## src/rtl/shift_pkg.sv

```systemverilog
// Shared types for the universal shift register.
// Mode encoding matches the external 2-bit mode port.
package shift_pkg;

  typedef enum logic [1:0] {
    MODE_HOLD = 2'b00,
    MODE_SHR  = 2'b01,
    MODE_SHL  = 2'b10,
    MODE_LOAD = 2'b11
  } shift_mode_t;

endpackage

```

## src/rtl/shift_frame_counter.sv

```systemverilog
// Counts shifts within a frame of WIDTH bits.
// Emits a registered one-cycle pulse on the wrapping shift.
module shift_frame_counter #(
  parameter int WIDTH = 8,
  parameter int CNT_W = $clog2(WIDTH + 1)
) (
  input  logic             clk,
  input  logic             rst,
  input  logic             shift_strobe,
  input  logic             clear,
  output logic [CNT_W-1:0] bit_count,
  output logic             frame_done
);

  localparam logic [CNT_W-1:0] LAST = CNT_W'(WIDTH - 1);

  logic [CNT_W-1:0] cnt_q, cnt_d;
  logic             done_q, done_d;

  always_comb begin
    cnt_d  = cnt_q;
    done_d = 1'b0;
    if (clear) begin
      cnt_d = '0;
    end else if (shift_strobe) begin
      if (cnt_q == LAST) begin
        cnt_d  = '0;
        done_d = 1'b1;
      end else begin
        cnt_d = cnt_q + 1'b1;
      end
    end
  end

  always_ff @(posedge clk) begin
    if (rst) begin
      cnt_q  <= '0;
      done_q <= 1'b0;
    end else begin
      cnt_q  <= cnt_d;
      done_q <= done_d;
    end
  end

  assign bit_count  = cnt_q;
  assign frame_done = done_q;

endmodule

```

## src/rtl/universal_shift_register.sv

```systemverilog
// Bidirectional WIDTH-bit shift register with parallel load,
// clock enable and a frame counter for serialiser use.
module universal_shift_register
  import shift_pkg::*;
#(
  parameter int WIDTH = 8,
  parameter int CNT_W = $clog2(WIDTH + 1)
) (
  input  logic             clk,
  input  logic             rst,
  input  logic             en,
  input  logic [1:0]       mode,
  input  logic             serial_in_r,
  input  logic             serial_in_l,
  input  logic [WIDTH-1:0] par_in,
  output logic [WIDTH-1:0] par_out,
  output logic             serial_out_r,
  output logic             serial_out_l,
  output logic [CNT_W-1:0] bit_count,
  output logic             frame_done
);

  shift_mode_t      mode_e;
  logic [WIDTH-1:0] q_q, q_d;
  logic             is_shift;
  logic             is_load;

  assign mode_e   = shift_mode_t'(mode);
  assign is_shift = en & ((mode_e == MODE_SHR) | (mode_e == MODE_SHL));
  assign is_load  = en & (mode_e == MODE_LOAD);

  always_comb begin
    q_d = q_q;
    if (en) begin
      unique case (mode_e)
        MODE_HOLD: q_d = q_q;
        MODE_SHR:  q_d = {serial_in_r, q_q[WIDTH-1:1]};
        MODE_SHL:  q_d = {q_q[WIDTH-2:0], serial_in_l};
        MODE_LOAD: q_d = par_in;
        default:   q_d = q_q;
      endcase
    end
  end

  always_ff @(posedge clk) begin
    if (rst) begin
      q_q <= '0;
    end else begin
      q_q <= q_d;
    end
  end

  shift_frame_counter #(
    .WIDTH (WIDTH),
    .CNT_W (CNT_W)
  ) u_cnt (
    .clk          (clk),
    .rst          (rst),
    .shift_strobe (is_shift),
    .clear        (is_load),
    .bit_count    (bit_count),
    .frame_done   (frame_done)
  );

  assign par_out      = q_q;
  assign serial_out_r = q_q[0];
  assign serial_out_l = q_q[WIDTH-1];

endmodule

```

## config.mk

```make
export PLATFORM = ihp-sg13g2
export DESIGN_NAME = universal_shift_register
export DESIGN_NICKNAME = d
export VERILOG_FILES = /design/src/rtl/shift_pkg.sv /design/src/rtl/shift_frame_counter.sv /design/src/rtl/universal_shift_register.sv
export SDC_FILE = /design/constraint.sdc
export NUM_CORES = 1
export LEC_CHECK = 0
export ABC_AREA = 1
export BUFFER_PORTS_ARGS = -buffer_cell sg13g2_buf_1
export CORE_AREA = 24 24 87 90
export DETAILED_ROUTE_END_ITERATION = 12
export DIE_AREA = 0 0 111 114
export HOLD_SLACK_MARGIN = 0.02
export PLACE_DENSITY = 0.7
export RECOVER_POWER = 25
export SLEW_MARGIN = 20
export SYNTH_ARGS = -nofsm -noshare
export SYNTH_HDL_FRONTEND = slang
export SYNTH_HIERARCHICAL = 1
export SYNTH_SLANG_ARGS = --single-unit
```

## constraint.sdc

```tcl
create_clock -name clk -period 0.9 [get_ports clk]
set_input_delay 0.045 -clock clk [delete_from_list [all_inputs] [get_ports clk]]
set_output_delay 0.045 -clock clk [all_outputs]
set_load 0.01 [all_outputs]
```

; Word level (Yosys, flattened, before mapping)
; Cells that the tools add are included.
[word_totals]
out_inout_bits = 15
reg_bits = 13
[op_classes]
add_sub_neg = 1
reduce_logical = 4
bitwise_logic = 5
n_mux = 3
n_eq_ne = 4
[ops]
columns = op, count
row1 = 8-bit one-hot mux with 3 select lines, 1
row2 = 4-bit by 1-bit adder with 4-bit output (second input constant), 1
row3 = 2-bit == test (second input constant), 2
row4 = 4-bit by 3-bit == test with 1-bit output (second input constant), 1
row5 = 4-bit two-way mux, 1
row6 = 3-bit OR reduction, 1
row7 = 1-bit bitwise AND, 2
row8 = 2-bit by 1-bit == test with 1-bit output (second input constant), 1
row9 = 2-bit zero test, 1
row10 = 1-bit inverter, 2
row11 = 2-bit AND reduction, 1
row12 = 2-bit OR reduction, 1
row13 = 1-bit two-way mux, 1
row14 = 1-bit bitwise OR, 1

; Logic depth before layout (Yosys ltp)
; Gate-level depths: netlist of run 1.
[depth]
ltp_word = 5
ltp_mapped = 7

; Cells and area by module
; Netlist of run 1, hierarchy kept.
[by_module_without_submodules]
columns = module, cells_per_inst, instances, seq_area_each_um2, area_each_um2
row1 = universal_shift_register, 87, 1, 391.9, 1083.2
row2 = shift_frame_counter, 25, 1, 244.9, 453.6

; Least setup slack after synthesis of run 1
; OpenSTA, ideal clock, no wires.
[synth_path]
path_type = input -> register
start = input mode[0]
end = register u_cnt.cnt_q[2], in the netlist u_cnt/bit_count[2]
arrival_time_ns = 0.608
t_required_ns = 0.781
n_path_buf = 0
setup_time_ns = 0.119
slack_ns = 0.173
stages = 6
path_cell_list = xnor2_1 nor2_1 nand2_2 nor2b_2 nor2_2 nor2_2
[synth_between]
elab_chain_cells = 3
word_cells_on_any_way = 7
[synth_rtl]
columns = item, line
row1 = from (decl), universal_shift_register.sv:12  ; input logic [1:0] mode,
row2 = 2-bit by 1-bit == test with 1-bit output / 2-bit == test (equally long branches), universal_shift_register.sv:29  ; assign is_shift = en & ((mode_e == MODE_SHR) | (mode_e == MODE_SHL));
row3 = 1-bit bitwise OR (*), universal_shift_register.sv:29
row4 = 1-bit bitwise AND (*), universal_shift_register.sv:29
row5 = via is_shift, universal_shift_register.sv:25  ; logic is_shift;
row6 = to (signal assigned), shift_frame_counter.sv:40  ; cnt_q <= cnt_d;
row7 = to (decl), shift_frame_counter.sv:17  ; logic [CNT_W-1:0] cnt_q, cnt_d;
; Mark *: on every way through the listed nets, which the timed path passes. The rest lies on a longest branch.
; A chain may end at the register's enable or synchronous reset.

; Final worst setup path of run 1
[layout_path]
start = register u_cnt.cnt_q[0], in the netlist u_cnt/bit_count[0]
end = register u_cnt.cnt_q[2], in the netlist u_cnt/bit_count[2]
[layout_between]
elab_chain_cells = 2
word_cells_on_any_way = 3
[layout_rtl]
columns = item, line
row1 = 4-bit by 1-bit adder with 4-bit output / 4-bit by 3-bit == test with 1-bit output (equally long branches), "shift_frame_counter.sv:30, shift_frame_counter.sv:26"
row2 = 4-bit two-way mux (*), shift_frame_counter.sv:26  ; if (cnt_q == LAST) begin
; Mark *: on every way between the ends. The rest lies on a longest branch, timed or not.

==> results of run 1 <==
[final timing paths]
kind                                     end  slack (ps)                       startpoint  depth (start not counted)
max          u_cnt/bit_count[2]$_SDFFE_PP0P_         260  u_cnt/bit_count[0]$_SDFFE_PP0P_                          4
min                  par_out[6]$_SDFFE_PP0P_          90                        par_in[6]                          4
max reg2reg  u_cnt/bit_count[2]$_SDFFE_PP0P_         260  u_cnt/bit_count[0]$_SDFFE_PP0P_                          4
min reg2reg  u_cnt/bit_count[3]$_SDFFE_PP0P_         310  u_cnt/bit_count[3]$_SDFFE_PP0P_                          1
[worst max-delay path: stages, from the launching register on]
cell      delay (ps)
dfrbpq_1         230
nand2_1          110
nor2b_2          100
nor2_2            50
nor2_2            50
[cell usage after synthesis]
master    number
a21oi_1        8
o21ai_1        1
buf_8          2
nor2b_2        2
nor2b_1       16
buf_1          3
nand2b_1       1
nand2_2        4
nand2_1        9
tiehi          2
inv_1         10
dfrbpq_1      13
nor2_2         4
inv_2          4
nor2_1         4
xnor2_1        1
nand3_1       24
nor3_1         1
nor3_2         3
[metal layers]
layer | GRT usage (%) | routed length, um | part of all wire (%) | vias to the layer above
Metal1 | - | - | - | 445
Metal2 | 8.95 | 1750 | 54 | 334
Metal3 | 5.77 | 1440 | 45 | 12
Metal4 | 0 | 34 | 1.1 | 0
Metal5 | 0 | 0 | 0 | -
[kinds of logic after synthesis]
group | Yosys count | synth area share [%]
xor gates and xnor gates | 1 | 0.945
other | 2 | 0.945
DFF | 13 | 41.4
buffers and inverters | 19 | 9.92
AOI/OAI and AO/OA | 9 | 5.31
and+or+nand+nor | 68 | 41.4
[cell type report]
class,instances,area (sq um),share of cell area (%)
Timing Repair Buffer,36,261,14.3
Clock buffer,3,27.2,1.49
Sequential cell,13,637,34.8
Inverter,14,83.5,4.56
Tie cell,13,94.3,5.15
Clock inverter,1,5.44,0.297
Multi-Input combinational cell,78,722,39.4
[power breakdown]
part | internal [W] | switching, W | total, W
Combinational | 0.0000757 | 0.000102 | 0.000177
Clock | 0.0000707 | 0.000127 | 0.000198
Sequential | 0.000811 | 0.0000196 | 0.000831
Total | 0.000957 | 0.000248 | 0.00121
[stage by stage]
stage	worst slack [ps]	utilization, %	hold WS, ps	std cells	cell area (sq um)
floorplan	173	-	159	123	1620
global placement	119	47.6	282	154	1810
detailed placement	77.0	47.6	283	154	1810
CTS	267	48.4	82.0	158	1840
global route	189	48.1	89.7	158	1830
finish	255	48.1	92.0	158	1830
[state kept, by name, indices dropped and copies added (netlist names)]
name	count
par_out	8
u_cnt/bit_count	4
u_cnt/frame_done	1
==> run_results.csv, run 1 <==
group,metric,value,unit
placement,portBuffers,29,
route,antenna_left,0,
pwr,p_leak,127,nW
sta,period_share,71.7,%
synthesis,synth_top_area_share,41.4,%
synthesis,ys_ff_latch,13,
floorplan,fp.dieW,111,um
critical_path,arrival,710,ps
critical_path,cp-start-kind,"flop",
floorplan,core-area,0.00380,sq mm
synthesis,synth.area.top_cells,"dfrbpq_1 41%, nand3_1 14%, nor2b_1 9.4%",
floorplan,rows,16,
layout,drive_gt1_share,11.4,%
sta,drv_slew,0,
synthesis,synthCells,112,
clock_network,clkLatencyLatePin,180,ps
route,viasPerCell,5.01,
grt,overflow,0,
critical_path,endpoint_kind,"flop",
clock_network,clkSinkCount,13,
clock_network,cts_tree,"done",
sta,hold_viol_final,0,
sta,maxSlewHeadroom,92.7,%
critical_path,worstPathRequired,960,ps
grt,grt_max_degree,9,
sta,drv_fanout,0,
layout,antennaDiodeCount,0,
route,finalWirelength,3.23,mm
route,dr.pass1.iters,4,
floorplan,nWellTaps,0,
sta,worst_pin_slew,182,ps
route,drt_iter0_drc,63,
pwr,design_power_total,0.00121,W
clock_network,cts_buffers,3,
outcome,status,"complete, no violations",
flow_run,cap_violations,0,
grt,grt_pass1_vias,802,
grt,grt_use_total,3.57,%
floorplan,start_util,40.4,%
clock_network,cts_resized,0,
critical_path,worstSetupPathType,"reg -> reg",
synthesis,synth_warnings,4,
layout,final_cell_mix,"36 x buf_1, 24 x nand3_1, 16 x nor2b_1",
layout,areaGrowthSynthToFinish,19.1,%
layout,fillerInstances,239,
route,drt-wirelength-per-cell,20.4,um
sta,skew,8.19,ps
clock_network,ctsRootBufferMaster,"buf_2",
worst_hold_path,hold_class,"in -> reg",
floorplan,ios,30,
floorplan,die_area,0.0127,sq mm
sta,finalSetupTns,0,ps
sta,max_freq,1550,MHz
clock_network,cts_setup_buffers,0,
synthesis,syn-mean-instance-area,13.7,sq um
grt,antenna_found_initial,0,
layout,final_common_cell,"buf_1",
synthesis,synth_area,0.00154,sq mm
sta,setup_viol,0,
pwr,p_per_area,659,mW/mm^2
route,vias,791,
clock_network,cts_max_path_buffers,2,
clock_network,htree_num_levels,1,
route,drc,0,
sta,final.min_clock_period,645,ps
sta,rsz0062_at_grt,"no",
synthesis,synth.distinct_cells,19,
placement,place_congestion,0.522,
clock_network,cts-hold-fix-buffers,0,
floorplan,die_h,114,um
layout,fin_nets,174,
grt,grt_pass1_wl,4.90,mm
placement,hpwlAfterDp,2.60,mm
clock_network,path_clk_slew,80,ps
pwr,ir_drop,3.49,mV
synthesis,seq_area_frac_synth,41.4,%
critical_path,path_max_fanout,4,
synthesis,synth_top_area_cell,"dfrbpq_1",
Power figures use the tool's default switching activity.
==> run 2: changes to the inputs <==
==> constraint.sdc (replaced) <==
create_clock -name clk -period 0.8 [get_ports clk]
set_input_delay 0.04 -clock clk [delete_from_list [all_inputs] [get_ports clk]]
set_output_delay 0.04 -clock clk [all_outputs]
set_load 0.01 [all_outputs]
==> run 2 against run 1 <==
Effect of this change: sequential cell count unchanged; highest routed layer unchanged; worst hold slack got worse by 4.0 ps; sequential power increased by 13%; count of clock-buffer cells in the layout unchanged.
==> run_results.csv, run 2 (synthesis gave the netlist of run 1 again) <==
group,metric,value,unit
critical_path,endpoint_kind,"flop",
layout,largest_reg_flops,8,
route,antenna_left,0,
clock_network,cts_setup_buffers,0,
pwr,p_leak,123,nW
clock_network,cts_buffers,3,
layout,final_cell_mix,"36 x buf_1, 24 x nand3_1, 16 x nor2b_1",
critical_path,worstSetupPathType,"in -> reg",
clock_network,ctsRootBufferMaster,"buf_2",
critical_path,worstPathRequired,850,ps
critical_path,arrival,670,ps
floorplan,rows,16,
sta,worst_pin_slew,169,ps
sta,final.min_clock_period,621,ps
layout,areaGrowthSynthToFinish,21.4,%
grt,grtUsagemetal3,5.91,%
route,dr.pass1.iters,4,
flow_run,cap_violations,0,
floorplan,die_area,0.0127,sq mm
worst_hold_path,min_to,"par_out[1]$_SDFFE_PP0P_",
placement,hpwlAfterDp,2.62,mm
layout,fin_util,49.0,%
clock_network,clkSinkCount,13,
floorplan,fp.dieW,111,um
sta,max_freq,1610,MHz
critical_path,r2r-start,"u_cnt/bit_count[0]$_SDFFE_PP0P_",
route,viasPerCell,5.20,
route,drc,0,
critical_path,crit_chain,"buf_1, buf_2, inv_2, nor3_1, nor2_1, nand2_1, nor3_2",
critical_path,cp-start-kind,"primary input",
floorplan,die_h,114,um
critical_path,r2r_cells,5,
route,drt_iter0_drc,75,
sta,rsz0062_at_grt,"no",
worst_hold_path,min_path_cells,4,
critical_path,slowest_delay,150,ps
sta,drv_slew,0,
sta,drv_fanout,0,
floorplan,nWellTaps,0,
sta,maxSlewHeadroom,93.3,%
worst_hold_path,hp-start,"par_in[1]",
critical_path,critPathTopFamily,"simple AND/OR/NAND/NOR gates",
layout,fin_nets,177,
critical_path,cp.buffers_inverters,3,
grt,antenna_found_initial,0,
layout,antennaDiodeCount,0,
grt,grt_use_total,3.66,%
grt,metal2_usage,9.14,%
route,drt-wirelength-per-cell,20.2,um
critical_path,regToRegSetupSlack,180,ps
critical_path,cp_slowest_cell,"nor2_1",
floorplan,core-area,0.00380,sq mm
sta,finalSetupTns,0,ps
clock_network,cts_tree,"done",
sta,setup_viol,0,
clock_network,path_clk_slew,90,ps
route,finalWirelength,3.25,mm
layout,fillerInstances,247,
grt,overflow,0,
clock_network,clkLatencyLatePin,180,ps
pwr,p_per_area,730,mW/mm^2
clock_network,cts-hold-fix-buffers,0,
grt,grt_pass1_vias,827,
layout,drive_gt1_share,13.7,%
sta,skew,11.7,ps
clock_network,htree_num_levels,1,
critical_path,r2r-end,"u_cnt/bit_count[3]$_SDFFE_PP0P_",
grt,top_usage_layer,"Metal2",
layout,final_common_cell,"buf_1",
pwr,ir_drop,7.08,mV
worst_hold_path,hold_class,"in -> reg",
clock_network,cts_max_path_buffers,2,
sta,period_share,77.6,%
clock_network,cts_resized,0,
critical_path,path_max_fanout,7,
placement,place_congestion,0.534,
route,vias,837,
grt,grt_pass1_wl,5.07,mm
floorplan,start_util,40.4,%
grt,grt_max_degree,9,
floorplan,ios,30,
sta,hold_viol_final,0,
outcome,status,"complete, no violations",
grt,metal4_usage,0,%
placement,portBuffers,29,
## run 2: cell types whose count changed in the layout (fill, tap and decap cells not counted), sizes merged
| cell | before | now |
|---|---|---|
| buf | 39 | 42 |
## run 2: worst min-delay path, cell delays in order
cell     delay, ps
buf_1           50
nand2_1         30
nor2b_1         90
nor2b_1         30
## run 2: area by class of cell
class	count	area (sq um)	share of cell area, %
Clock buffer	3	27.2	1.46
Sequential cell	13	637	34.1
Clock inverter	1	5.44	0.292
Multi-Input combinational cell	78	729	39.1
Timing Repair Buffer	39	288	15.5
Tie cell	13	94.3	5.06
Inverter	14	83.5	4.47
## run 2: how the worst max path moves through the flow
| stage | cells after the start | start | to | slack, ps |
|---|---|---|---|---|
| 2_1_floorplan | 6 | mode[0] | u_cnt/bit_count[2]$_SDFFE_PP0P_ | 80 |
| 3_3_place_gp | 6 | mode[0] | par_out[5]$_SDFFE_PP0P_ | 60 |
| 3_5_place_dp | 7 | mode[1] | par_out[3]$_SDFFE_PP0P_ | 10 |
| 4_1_cts | 5 | u_cnt/bit_count[0]$_SDFFE_PP0P_ | u_cnt/bit_count[3]$_SDFFE_PP0P_ | 170 |
| 5_1_grt | 4 | par_out[2]$_SDFFE_PP0P_ | par_out[3]$_SDFFE_PP0P_ | 130 |
| 6_report | 7 | mode[0] | u_cnt/frame_done$_SDFF_PP0_ | 180 |
## run 2: layer usage
metal	routed length, um	vias to the layer above
Metal1	-	455
Metal4	78	0
Metal5	0	-
Metal2	1700	361
Metal3	1480	21
## run 2: metrics by stage
step | setup slack, ps | hold slack (ps) | std cells | total power (W) | instance area, sq um
after floorplan | 77.8 | 154 | 123 | 0.00109 | 1620
after global placement | 59.6 | 277 | 157 | 0.00116 | 1840
after CTS | 175 | 86.8 | 161 | 0.00137 | 1870
after detailed placement | 13.1 | 278 | 157 | 0.00116 | 1840
after global routing | 125 | 91.1 | 161 | 0.00143 | 1870
final | 179 | 88.0 | 161 | 0.00136 | 1870
## run 2: report_power, final
| part | switching [W] | internal, W | total, W |
|---|---|---|---|
| registers | 0.0000230 | 0.000912 | 0.000935 |
| logic | 0.000118 | 0.0000892 | 0.000207 |
| clock network | 0.000139 | 0.0000795 | 0.000219 |
